<file path="src/rtl/fetch_unit.sv">
// ---------------------------------------------------------------------------
// fetch_unit
//
// Instruction fetch stage in front of the instruction decoder. It holds the
// program counter, addresses program memory (combinational read) and registers
// the returned word into the instruction register (IR). The decoder answers
// with pc_mux / pc_save / int_mux, which select the next PC, drive the
// hardware return-address stack and trigger interrupt entry.
//
// Build option:
//   FETCH_IRQ_EN  defined   -> irq synchronizer, pending latch, global
//                              interrupt enable and interrupt entry present.
//                 undefined -> o_interrupt tied low; i_irq, i_gie_set and
//                              i_int_mux are ignored.
//
// Ports:
//   i_clk               rising-edge clock
//   i_rst_n             asynchronous active-low reset
//   o_pc                program memory address (registered)
//   i_instr_rdata       program memory word at o_pc, same cycle
//   o_opcode            IR[13:9] (instruction + dest bit) to decoder
//   o_operand           IR[8:0]
//   i_branch_target     jump/call target from operand path
//   i_pc_mux            00 pc+1, 01 branch_target, 10 pop stack, 11 pc+2
//   i_pc_save           push o_pc as return address this cycle
//   i_int_mux           decoder accepts the interrupt
//   i_stall             freeze PC, IR, stack and gie
//   i_irq               asynchronous level interrupt request
//   i_gie_set           set global interrupt enable
//   o_interrupt         interrupt request towards the decoder
//   o_stack_overflow    sticky: push while stack full
//   o_stack_underflow   sticky: pop while stack empty
// ---------------------------------------------------------------------------
module fetch_unit #(
   parameter int                     PC_WIDTH     = 12,
   parameter int                     INSTR_WIDTH  = 14,
   parameter int                     STACK_DEPTH  = 8,
   parameter logic [PC_WIDTH-1:0]    RESET_VECTOR = 12'h000,
   parameter logic [PC_WIDTH-1:0]    INT_VECTOR   = 12'h004,
   parameter logic [INSTR_WIDTH-1:0] NOP_WORD     = 14'h0000
) (
   input  logic                   i_clk,
   input  logic                   i_rst_n,
   output logic [PC_WIDTH-1:0]    o_pc,
   input  logic [INSTR_WIDTH-1:0] i_instr_rdata,
   output logic [4:0]             o_opcode,
   output logic [8:0]             o_operand,
   input  logic [PC_WIDTH-1:0]    i_branch_target,
   input  logic [1:0]             i_pc_mux,
   input  logic                   i_pc_save,
   input  logic                   i_int_mux,
   input  logic                   i_stall,
   input  logic                   i_irq,
   input  logic                   i_gie_set,
   output logic                   o_interrupt,
   output logic                   o_stack_overflow,
   output logic                   o_stack_underflow
);

   localparam int IDX_W = $clog2(STACK_DEPTH);
   localparam int SP_W  = IDX_W + 1;
   localparam logic [SP_W-1:0] SP_FULL = SP_W'(STACK_DEPTH);

   localparam logic [1:0] MUX_INC  = 2'b00;
   localparam logic [1:0] MUX_BR   = 2'b01;
   localparam logic [1:0] MUX_POP  = 2'b10;
   localparam logic [1:0] MUX_SKIP = 2'b11;

   // fetch / decode state
   logic [PC_WIDTH-1:0]    r_pc;
   logic [INSTR_WIDTH-1:0] r_ir;
   logic                   r_ir_valid;

   // return-address stack: r_top is the next write slot, r_sp the fill count
   logic [PC_WIDTH-1:0]    r_stack [STACK_DEPTH];
   logic [IDX_W-1:0]       r_top;
   logic [SP_W-1:0]        r_sp;
   logic                   r_ovf;
   logic                   r_unf;

   logic                   w_take_int;
   logic                   w_stack_empty;
   logic [IDX_W-1:0]       w_top_m1;
   logic                   w_push;
   logic                   w_pop;
   logic                   w_flush;
   logic [PC_WIDTH-1:0]    w_pc_next;

   assign w_stack_empty = (r_sp == '0);
   assign w_top_m1      = r_top - IDX_W'(1);

   // ------------------------------------------------------------------------
   // Interrupt front end
   // ------------------------------------------------------------------------
`ifdef FETCH_IRQ_EN
   logic r_irq_s1;
   logic r_irq_s2;
   logic r_irq_s3;
   logic r_pending;
   logic r_gie;

   assign w_take_int = i_int_mux;

   // The synchronizer and pending latch keep running through a stall so a
   // request arriving while frozen is not lost.
   always_ff @(posedge i_clk or negedge i_rst_n) begin
      if (!i_rst_n) begin
         r_irq_s1  <= 1'b0;
         r_irq_s2  <= 1'b0;
         r_irq_s3  <= 1'b0;
         r_pending <= 1'b0;
         r_gie     <= 1'b0;
      end else begin
         r_irq_s1 <= i_irq;
         r_irq_s2 <= r_irq_s1;
         r_irq_s3 <= r_irq_s2;
         // a fresh edge wins over the clear from an interrupt being taken
         if (r_irq_s2 && !r_irq_s3) begin
            r_pending <= 1'b1;
         end else if (!i_stall && w_take_int) begin
            r_pending <= 1'b0;
         end
         if (!i_stall) begin
            if (w_take_int) begin
               r_gie <= 1'b0;
            end else if (i_gie_set) begin
               r_gie <= 1'b1;
            end
         end
      end
   end

   // Built from registered state and stall only; nothing from the decoder's
   // answer loops back into this request.
   assign o_interrupt = r_pending & r_gie & r_ir_valid & ~i_stall;
`else
   logic w_unused_irq;

   assign w_take_int   = 1'b0;
   assign o_interrupt  = 1'b0;
   assign w_unused_irq = ^{i_irq, i_gie_set, i_int_mux, r_ir_valid};
`endif

   // ------------------------------------------------------------------------
   // Next-PC selection and stack control
   // ------------------------------------------------------------------------
   always_comb begin
      w_push    = 1'b0;
      w_pop     = 1'b0;
      w_pc_next = r_pc + PC_WIDTH'(1);
      w_flush   = (i_pc_mux != MUX_INC) | w_take_int;

      if (w_take_int) begin
         w_push    = 1'b1;
         w_pc_next = INT_VECTOR;
      end else begin
         case (i_pc_mux)
            MUX_POP: begin
               w_pop     = 1'b1;
               w_pc_next = w_stack_empty ? RESET_VECTOR : r_stack[w_top_m1];
            end
            MUX_BR:   w_pc_next = i_branch_target;
            MUX_SKIP: w_pc_next = r_pc + PC_WIDTH'(2);
            default:  w_pc_next = r_pc + PC_WIDTH'(1);
         endcase
         // a save request alongside a return is dropped: pop only
         if (i_pc_save && (i_pc_mux != MUX_POP)) begin
            w_push = 1'b1;
         end
      end
   end

   // ------------------------------------------------------------------------
   // PC and instruction register
   // ------------------------------------------------------------------------
   always_ff @(posedge i_clk or negedge i_rst_n) begin
      if (!i_rst_n) begin
         r_pc       <= RESET_VECTOR;
         r_ir       <= NOP_WORD;
         r_ir_valid <= 1'b0;
      end else if (!i_stall) begin
         r_pc <= w_pc_next;
         // any redirect squashes the word fetched down the wrong path
         if (w_flush) begin
            r_ir       <= NOP_WORD;
            r_ir_valid <= 1'b0;
         end else begin
            r_ir       <= i_instr_rdata;
            r_ir_valid <= 1'b1;
         end
      end
   end

   // ------------------------------------------------------------------------
   // Return-address stack (circular)
   // ------------------------------------------------------------------------
   // When full, the write slot r_top coincides with the oldest entry, so a
   // push simply overwrites it and the count stays saturated.
   always_ff @(posedge i_clk or negedge i_rst_n) begin
      if (!i_rst_n) begin
         r_top <= '0;
         r_sp  <= '0;
         r_ovf <= 1'b0;
         r_unf <= 1'b0;
         for (int i = 0; i < STACK_DEPTH; i++) begin
            r_stack[i] <= RESET_VECTOR;
         end
      end else if (!i_stall) begin
         if (w_push) begin
            r_stack[r_top] <= r_pc;
            r_top          <= r_top + IDX_W'(1);
            if (r_sp == SP_FULL) begin
               r_ovf <= 1'b1;
            end else begin
               r_sp <= r_sp + SP_W'(1);
            end
         end else if (w_pop) begin
            if (w_stack_empty) begin
               r_unf <= 1'b1;
            end else begin
               r_top <= w_top_m1;
               r_sp  <= r_sp - SP_W'(1);
            end
         end
      end
   end

   assign o_pc              = r_pc;
   assign o_opcode          = r_ir[13:9];
   assign o_operand         = r_ir[8:0];
   assign o_stack_overflow  = r_ovf;
   assign o_stack_underflow = r_unf;

endmodule
</file>
<file path="config.mk">
export PLATFORM = ihp-sg13g2
export DESIGN_NAME = fetch_unit
export DESIGN_NICKNAME = d
export VERILOG_FILES = /design/src/rtl/fetch_unit.sv
export SDC_FILE = /design/constraint.sdc
export NUM_CORES = 1
export LEC_CHECK = 0
export ABC_AREA = 1
export CORE_MARGIN = 24
export CORE_UTILIZATION = 59
export CTS_CLUSTER_SIZE = 7
export DETAILED_ROUTE_END_ITERATION = 7
export DONT_BUFFER_PORTS = 1
export PLACE_DENSITY_LB_ADDON = 0.2
export SYNTH_ARGS = -nofsm -noshare
export SYNTH_HDL_FRONTEND = slang
export SYNTH_SLANG_ARGS = --single-unit
</file>
<file path="constraint.sdc">
create_clock -name i_clk -period 1.4 [get_ports i_clk]
set_input_delay 0.28 -clock i_clk [delete_from_list [all_inputs] [get_ports i_clk]]
set_output_delay 0.28 -clock i_clk [all_outputs]
set_load 0.02 [all_outputs]
</file>
==> qor.yml, run 1 <==
post-route-util_pct: 69.01
ys_seq_area_share_pct: 53.41
drc: 0
wl_per_cell_um: 27.65
grt_pass1_wl_mm: 38.01
cts_tree: "done"
r2r-start: "r_top[0]"
netlist_instances: 778
swShare_pct: 26.35
status: "complete, but fails checks"
path_class: "flop to flop"
combPwrFrac_pct: 21.4
finalHoldViolCount: 0
seqPwrFrac_pct: 48.5
pre_cts_ws_ns: -0.005300
rr_worst_depth: 8
fin_ws_ns: 0.1289
initial_core_util_pct: 60.27
gr-total-overflow: 0
max-vdd-ir-drop_v: 0.01993
reg2reg_to: "o_pc[4]"
fin_skew_ns: 0.005485
clockRootBuffer: "buf_8"
crit_fanout: 7
rsz0062_at_grt: "no"
antenna_found_initial: 0
cts_buffers: 49
critPathCaptureType: "flop"
switchingPower_mw: 4.181
drive_gt1_share_pct: 12.03
path_clk_slew_ns: 0.03
rows: 37
worstPathRequired_ns: 1.64
clock_latency_ns: 0.36
multi_input_area_mm2: 0.004658
drt-pass1-iter-count: 4
route.metal3.wl_mm: 10.07
grt_max_degree: 132
ios: 64
power.density_mw_per_mm2: 1153
yosysMostFrequentCell: "nand2_1"
hpwl_mm: 17.47
gp_congestion: 0.4857
crit_path_end: "o_pc[4]"
period_share_pct: 90.79
synthDistinctLibCells: 31
drv_cap: 0
max_freq_ghz: 0.7867
cts_sinks: 131
routedLengthmetal2_mm: 13.13
tightest_slew_ns: 0.2752
hp-class: "primary input to flop"
cp-startpoint: "r_top[0]"
ys_seq_elements: 131
chipWidth_um: 190.7
p_clk_share_pct: 30.2
track_usage_pct: 8.984
violations: "fanout limit"
synth_ff_type: "dfrbpq_1"
tns_ns: 0
period_minus_slack_ns: 1.271
syn-cell-area_mm2: 0.01202
detail_route.vias_per_cell: 6.502
synth_commonest_cells: "nand2_1, o21ai_1, dfrbpq_1"
synth_top_cell_area_share_pct: 53.41
grt_pass1_vias: 5635
reg2reg_setup_slack_ns: 0.13
yosysTopAreaCell: "dfrbpq_1"
fill_cells: 921
hold_depth: 2
taps: 0
synth_nets: 813
diodes: 0
seqCellArea_mm2: 0.006421
drt_iter0_markers: 414
dieArea_mm2: 0.03637
syn_avg_cell_area_um2: 15.45
cp.arrival_ns: 1.52
yosys-top-cells-area: "dfrbpq_1, nand2_1, o21ai_1, nand3_1, a21oi_1"
relSlewSlack_pct: 89.02
drv_fanout: 1
ant_nets: 0
intPower_mw: 11.69
leakage_nw: 483.9
finalSetupViolations: 0
htreeDepth: 5
startpoint_type: "flop"
core-area_mm2: 0.01994
wl_mm: 24.14
fp.dieH_um: 190.7
num_vias: 5676
final_nets: 907
wl_metal4_um: 913
clockBufferDepth: 3
slew_viol_final: 0
area_delta_synth_final_pct: 14.49
yosysWarnings: 1
port_buffers: 0
-- state kept, by name (all words and copies together) (netlist names) --
register           count
o_stack_underflow      1
o_stack_overflow       1
o_pc                  12
r_ir                  14
r_sp                   4
r_stack               96
r_top                  3
-- power groups by stage --
stage	Clock [mW]	Sequential, mW	Combinational (mW)
2_1_floorplan	0	7.51	2.51
3_3_place_gp	0	7.68	3.20
3_5_place_dp	0	7.71	3.33
4_1_cts	4.80	7.69	3.36
5_1_grt	5.01	7.81	3.78
6_report	4.78	7.69	3.39
-- routing by layer --
layer	vias up	share of wire [%]	track usage, %
Metal1	2854	-	-
Metal2	2638	54	23.51
Metal3	181	42	13.46
Metal4	3	3.8	0.09818
Metal5	-	0.075	0
-- what timing repair did --
item / 4_1_cts / 5_1_grt
hold endpoints to repair: 0 / 1
pin swaps: 1 / 0
setup buffers: 3 / 0
gates resized for setup: 0 / 2
endpoints found under the setup margin: 3 / 8
hold buffers: 0 / 1
-- worst max-delay path: stages (launching register included) --
cell and delay, ns:
dfrbpq_2 0.26, buf_1 0.18, buf_1 0.14, nand2_1 0.07, a21o_1 0.12, nand4_1 0.05
nor2b_1 0.22, nor2_2 0.07, nor2_2 0.05
-- area by class of cell --
| cell class | count | share of cell area (%) |
|---|---|---|
| Sequential cell | 131 | 46.67 |
| Multi-Input combinational cell | 537 | 33.85 |
| Clock buffer | 49 | 10.93 |
| Timing Repair Buffer | 94 | 5.763 |
| Inverter | 58 | 2.611 |
| Clock inverter | 3 | 0.1187 |
| Tie cell | 1 | 0.05275 |
-- how the worst min path moves through the flow --
stage,slack (ns),endpoint,startpoint
6_report,0.02,r_ir[13],i_instr_rdata[13]
5_1_grt,0.004,r_ir[4],i_instr_rdata[4]
4_1_cts,0.0001,r_ir[6],i_instr_rdata[6]
3_5_place_dp,0.28,r_stack[28],r_stack[28]
3_3_place_gp,0.28,r_stack[27],r_stack[27]
2_1_floorplan,0.27,r_stack[40],r_stack[40]
-- cells in the final DEF, fill, tap and decap left out, types with 6 or more instances in the layout --
cell type and n:
buf_1 72, nor2_1 31, a21oi_1 34, o21ai_1 146, dfrbpq_1 129, buf_4 9, nand2_1 188, a22oi_1 14
nand2_2 13, inv_1 55, buf_8 34, nand3_1 39, nor2b_1 20, nand2b_1 12, buf_16 16, nor2_2 6
xnor2_1 7, buf_2 11
-- cell families (layout without fill, tap and decap cells) --
kind of cell | after synthesis | in the layout | synth area share [%]
xor gates and xnor gates | 8 | 8 | 0.9664
DFF | 131 | 131 | 53.41
and+or+nand+nor | 327 | 327 | 22.05
other | 1 | 1 | 0.06040
AOI/OAI and AO/OA | 202 | 202 | 15.74
buffers and inverters | 109 | 204 | 7.776
-- through the flow --
| step | total power [mW] | instances | area (um2) | hold WS, ns |
|---|---|---|---|---|
| 5_1_grt | 16.59 | 873 | 13760 | 0.004133 |
| 2_1_floorplan | 10.02 | 778 | 12020 | 0.2655 |
| 3_3_place_gp | 10.88 | 817 | 12190 | 0.2755 |
| 4_1_cts | 15.85 | 872 | 13740 | 0.0001479 |
| 6_report | 15.87 | 873 | 13760 | 0.02368 |
| 3_5_place_dp | 11.04 | 817 | 12190 | 0.2785 |
Power figures use the tool's default switching activity.
==> run 2: changes to the inputs <==
clock period = 1.5 ns   (was 1.4 ns; I/O delays follow)
==> run 2 against run 1 <==
The run still ends with fanout limit unresolved. Setup slack lost 0.0053 ns. Critical endpoint is now o_pc[10]. Total power shrank 6.9%. Combinational power shrank 7.7%.
==> qor.yml, run 2 (synthesized netlist as in run 1, its figures left out) <==
port_buffers: 0  # unchanged
path_class: "flop to flop"
dieArea_mm2: 0.03637  # unchanged
wl_metal4_um: 779  # -15%
drt_iter0_markers: 423  # +2.2%
relSlewSlack_pct: 88.73  # -0.30 points
switchingPower_mw: 3.887  # -7.0%
critPathCaptureType: "flop"
post-route-util_pct: 68.63  # -0.37 points
intPower_mw: 10.89  # -6.8%
power.density_mw_per_mm2: 1080  # -6.4%
placed_cells: 815  # -0.24%
gp_congestion: 0.4866  # +0.19%
place_area_mm2: 0.01216  # -0.21%
antenna_found_initial: 0  # unchanged
final_nets: 901  # -0.66%
final_cells: 867  # -0.69%
swShare_pct: 26.30  # -0.047 points
cts_setup_buffers: 0  # -3
clockRootBuffer: "buf_8"
drc: 0  # unchanged
fp.dieH_um: 190.7  # unchanged
cts_hold_buf: 0  # unchanged
reg2reg_setup_slack_ns: 0.12  # about the same
cts_buffers: 49  # unchanged
core-area_mm2: 0.01994  # unchanged
max_freq_ghz: 0.7266  # -7.6%
tns_ns: 0  # unchanged
fin_skew_ns: 0.009328  # +0.003843 ns
final_cell_mix: "nand2_1, o21ai_1, dfrbpq_1"
cp.arrival_ns: 1.62  # +0.10 ns
min_from: "i_instr_rdata[13]"
holdWs_ns: 0.04269  # +0.01900 ns
area_delta_synth_final_pct: 13.88
combPwrFrac_pct: 21.2  # -0.2 points
finalSetupViolations: 0  # unchanged
p_clk_share_pct: 30.2  # about the same
hold_end: "r_ir[13]"
period_minus_slack_ns: 1.376  # +0.1053 ns
reg2reg_to: "o_pc[10]"
crit_fanout: 8  # +1
startpoint_type: "flop"
ctsResizeCount: 0  # unchanged
ant_nets: 0  # unchanged
cts_sinks: 131  # unchanged
r2r-start: "r_top[1]"
worstPathRequired_ns: 1.74  # +0.10 ns
drv_cap: 0  # unchanged
gr-total-overflow: 0  # unchanged
ios: 64  # unchanged
rr_worst_depth: 10  # +2
drv_fanout: 1  # unchanged
grt_max_degree: 132  # unchanged
p_total_mw: 14.78  # -6.9%
clock_latency_ns: 0.36  # about the same
period_share_pct: 91.76  # +0.96 points
tightest_slew_ns: 0.2826  # +0.007401 ns
drt-pass1-iter-count: 6  # +2
finalHoldViolCount: 0  # unchanged
final_area_mm2: 0.01368  # -0.54%
leakage_nw: 491.3  # +1.5%
num_vias: 5658  # -0.32%
status: "complete, but fails checks"
routedLengthmetal2_mm: 13.06  # -0.59%
rsz0062_at_grt: "no"
hp-class: "primary input to flop"
regMostFlops: "r_stack"
diodes: 0  # unchanged
rows: 37  # unchanged
cts_tree: "done"
largest_reg_flops: 96  # unchanged
wl_mm: 23.66  # -2.0%
path_clk_slew_ns: 0.03  # about the same
detail_route.vias_per_cell: 6.526  # +0.37%
violations: "fanout limit"
chipWidth_um: 190.7  # unchanged
clockBufferDepth: 3  # unchanged
slew_viol_final: 0  # unchanged
seqPwrFrac_pct: 48.6  # about the same
pre_cts_ws_ns: 0.1277  # +0.1330 ns
hold_depth: 2  # unchanged
max-vdd-ir-drop_v: 0.01641  # -18%
grt_pass1_vias: 5653  # +0.32%
htreeDepth: 5  # unchanged
drive_gt1_share_pct: 11.19  # -0.84 points
mostFrequentLayoutCell: "nand2_1"
route.metal3.wl_mm: 9.812  # -2.6%
hpwl_mm: 16.84  # -3.7%
taps: 0  # unchanged
wl_per_cell_um: 27.28  # -1.3%
fin_ws_ns: 0.1237  # -0.005251 ns
track_usage_pct: 8.852  # -0.13 points
grt_pass1_wl_mm: 37.50  # -1.3%
initial_core_util_pct: 60.27  # unchanged
-- run 2: worst max-delay path by stage --
stage | startpoint | endpoint | depth (start not counted)
after floorplan | r_top[1] | o_pc[4] | 11
after global placement | r_top[1] | o_pc[11] | 9
after detailed placement | i_pc_mux[1] | r_stack[47] | 9
after CTS | r_top[1] | o_pc[10] | 10
after global routing | r_top[1] | o_pc[8] | 10
final | r_top[1] | o_pc[10] | 10
-- run 2: critical path: stages, from the launching register on --
cell and delay (ns):
dfrbpq_1 0.29, buf_1 0.21, buf_1 0.20, nand2_1 0.08, nand2_1 0.05, a21oi_1 0.09, a21oi_1 0.11, nand2_1 0.10
nand2_2 0.05, nor2_2 0.03, nor2_1 0.05
-- run 2: power groups by stage --
stage / sequential, mW / clock, mW / combinational, mW
3_3_place_gp: 7.18 / 0 / 2.95
6_report: 7.19 / 4.46 / 3.13
3_5_place_dp: 7.20 / 0 / 3.06
2_1_floorplan: 7.01 / 0 / 2.35
4_1_cts: 7.19 / 4.46 / 3.10
5_1_grt: 7.30 / 4.65 / 3.49
-- run 2: cell type report --
type | instances | area, um2
Clock buffer | 49 | 1504
Clock inverter | 3 | 16.33
Fill cell | 917 | 6254
Inverter | 58 | 359.3
Multi-Input combinational cell | 537 | 4658
Sequential cell | 131 | 6418
Tie cell | 1 | 7.258
Timing Repair Buffer | 88 | 722.1
-- run 2: layer usage --
metal	global-route usage, %	share of wire (%)
Metal5	0	0.030
Metal4	0	3.3
Metal3	13.47	41
Metal2	22.99	55
==> run 3: changes to the inputs <==
clock period = 1.48 ns   (was 1.5 ns; I/O delays follow)
==> run 3 against run 2 <==
First-iteration DRC count shrank 0.71%. Clock power grew 1%. Largest power group unchanged. Highest routed layer unchanged. Critical endpoint is now o_pc[4]. The flow still finishes with violations (fanout limit). Maximum frequency grew 1.8%.
==> qor.yml, run 3 (synthesized netlist as in run 1, its figures left out) <==
status: "complete, but fails checks"
violations: "fanout limit"
tns_ns: 0  # unchanged
rsz0062_at_grt: "no"
combPwrFrac_pct: 21.0  # -0.2 points
chipWidth_um: 190.7  # unchanged
clock_latency_ns: 0.36  # about the same
diodes: 0  # unchanged
gp_congestion: 0.4863  # about the same
grt_max_degree: 132  # unchanged
htreeDepth: 5  # unchanged
finalSetupViolations: 0  # unchanged
intPower_mw: 11.01  # +1.1%
route.metal3.wl_mm: 9.907  # +0.97%
power.density_mw_per_mm2: 1092  # +1.1%
switchingPower_mw: 3.911  # +0.61%
initial_core_util_pct: 60.27  # unchanged
num_vias: 5742  # +1.5%
fin_skew_ns: 0.004893  # -0.004435 ns
final_area_mm2: 0.01367  # about the same
drt-pass1-iter-count: 7  # +1
swShare_pct: 26.20  # -0.099 points
wl_per_cell_um: 27.39  # +0.37%
final_cell_mix: "nand2_1, o21ai_1, dfrbpq_1"
cts_sinks: 131  # unchanged
port_buffers: 0  # unchanged
hpwl_mm: 17.09  # +1.5%
slowest_stage: "dfrbpq_1"
worstPathRequired_ns: 1.72  # -0.02 ns
fp.dieH_um: 190.7  # unchanged
core-area_mm2: 0.01994  # unchanged
leakage_nw: 497.9  # +1.4%
regMostFlops: "r_stack"
worst-path-buf-inv: 2  # unchanged
max-vdd-ir-drop_v: 0.01573  # -4.2%
startpoint_type: "flop"
finalHoldViolCount: 0  # unchanged
slew_viol_final: 0  # unchanged
gr-total-overflow: 0  # unchanged
tightest_slew_ns: 0.2423  # -0.04033 ns
mostFrequentLayoutCell: "nand2_1"
ctsResizeCount: 0  # unchanged
ant_nets: 0  # unchanged
path_clk_slew_ns: 0.02  # about the same
cts_tree: "done"
clockRootBuffer: "buf_8"
max_freq_ghz: 0.7396  # +1.8%
taps: 0  # unchanged
drive_gt1_share_pct: 12.14  # +0.95 points
ios: 64  # unchanged
antenna_found_initial: 0  # unchanged
worst_path_most_repeated_cell: "nand2_2"
cp.arrival_ns: 1.59  # -0.03 ns
area_delta_synth_final_pct: 13.77  # about the same
place_area_mm2: 0.01215  # -0.10%
pre_cts_ws_ns: 0.1440  # +0.01627 ns
routedLengthmetal2_mm: 12.67  # -2.9%
clockBufferDepth: 3  # unchanged
final_nets: 899  # -0.22%
cts_buffers: 49  # unchanged
largest_reg_flops: 96  # unchanged
detail_route.vias_per_cell: 6.638  # +1.7%
path_class: "flop to flop"
crit_path_cell_trace: "inv_8 -> nand2_2 -> nand2_2 -> nand2_2 -> buf_1 -> nand3_1 -> nand2_1 -> nor2b_1 -> nor2_2 -> nor2_2"
wl_mm: 23.69  # +0.14%
fin_ws_ns: 0.1280  # +0.004323 ns
dieArea_mm2: 0.03637  # unchanged
track_usage_pct: 8.874  # +0.022 points
r2r-start: "r_top[0]"
hp-class: "primary input to asynchronous set/reset pin"
period_share_pct: 91.35  # -0.40 points
reg2reg_to: "o_pc[4]"
reg2reg_setup_slack_ns: 0.13  # about the same
cts_setup_buffers: 0  # unchanged
slowest_delay_ns: 0.27  # -0.02 ns
period_minus_slack_ns: 1.352  # -0.02432 ns
drv_fanout: 1  # unchanged
relSlewSlack_pct: 90.34  # +1.6 points
p_clk_share_pct: 30.2  # about the same
topRoutingLayerUsed: "Metal5"
cts_hold_buf: 0  # unchanged
rr_worst_depth: 10  # unchanged
drc: 0  # unchanged
crit_fanout: 8  # unchanged
path_delay_family: "simple AND/OR/NAND/NOR gates"
rows: 37  # unchanged
drt_iter0_markers: 420  # -0.71%
wl_metal4_mm: 1.086  # +39%
p_total_mw: 14.93  # +0.99%
seqPwrFrac_pct: 48.8  # +0.2 points
cp-startpoint: "r_top[0]"
grt_pass1_vias: 5666  # +0.23%
holdWs_ns: 0.04043  # -0.002262 ns
drv_cap: 0  # unchanged
critPathCaptureType: "flop"
grt_pass1_wl_mm: 37.68  # +0.50%
[run 3: cell types whose count changed in the layout (fill, tap and decap cells not counted), sizes merged]
| cell | delta |
|---|---|
| buf | -2 |
[run 3: area by class of cell]
type,instances,area (um2)
flip-flops and latches,131,6418
repair buffers,86,709.4
multi-input cells,537,4658
clock inverters,3,16.33
clock buffers,49,1504
tie cells,1,7.258
fillers,895,6267
inverters,58,359.3
[run 3: stage by stage]
stage	util [%]	instances
3_5_place_dp	60.94	813
5_1_grt	68.57	865
2_1_floorplan	-	778
6_report	68.57	865
3_3_place_gp	60.94	813
4_1_cts	68.57	865
[run 3: metal layers]
| metal | vias to the layer above | global-route usage [%] |
|---|---|---|
| Metal1 | 2831 | - |
| Metal2 | 2687 | 22.91 |
| Metal3 | 218 | 13.49 |
| Metal4 | 6 | 0.1473 |
| Metal5 | - | 0 |
[run 3: worst max path at each step]
stage / depth (start not counted) / slack, ns / endpoint
floorplan: 11 / 0.37 / o_pc[4]
CTS: 10 / 0.12 / o_pc[4]
detailed placement: 10 / 0.14 / r_sp[2]
global route: 10 / 0.04 / o_pc[8]
finish: 10 / 0.13 / o_pc[4]
global placement: 9 / 0.19 / o_pc[11]
[run 3: power groups by stage]
stage / clock network, mW / registers [mW] / logic [mW]
floorplan: 0 / 7.10 / 2.38
global route: 4.71 / 7.39 / 3.51
global placement: 0 / 7.27 / 2.97
finish: 4.51 / 7.28 / 3.14
CTS: 4.52 / 7.29 / 3.11
detailed placement: 0 / 7.30 / 3.08
[run 3: worst register-to-register path, stage delays in order (launching register included)]
cell      delay (ns)
dfrbpq_1        0.27
inv_8           0.07
nand2_2         0.08
nand2_2         0.05
nand2_2         0.19
buf_1           0.13
nand3_1         0.05
nand2_1         0.06
nor2b_1         0.20
nor2_2          0.08
nor2_2          0.04
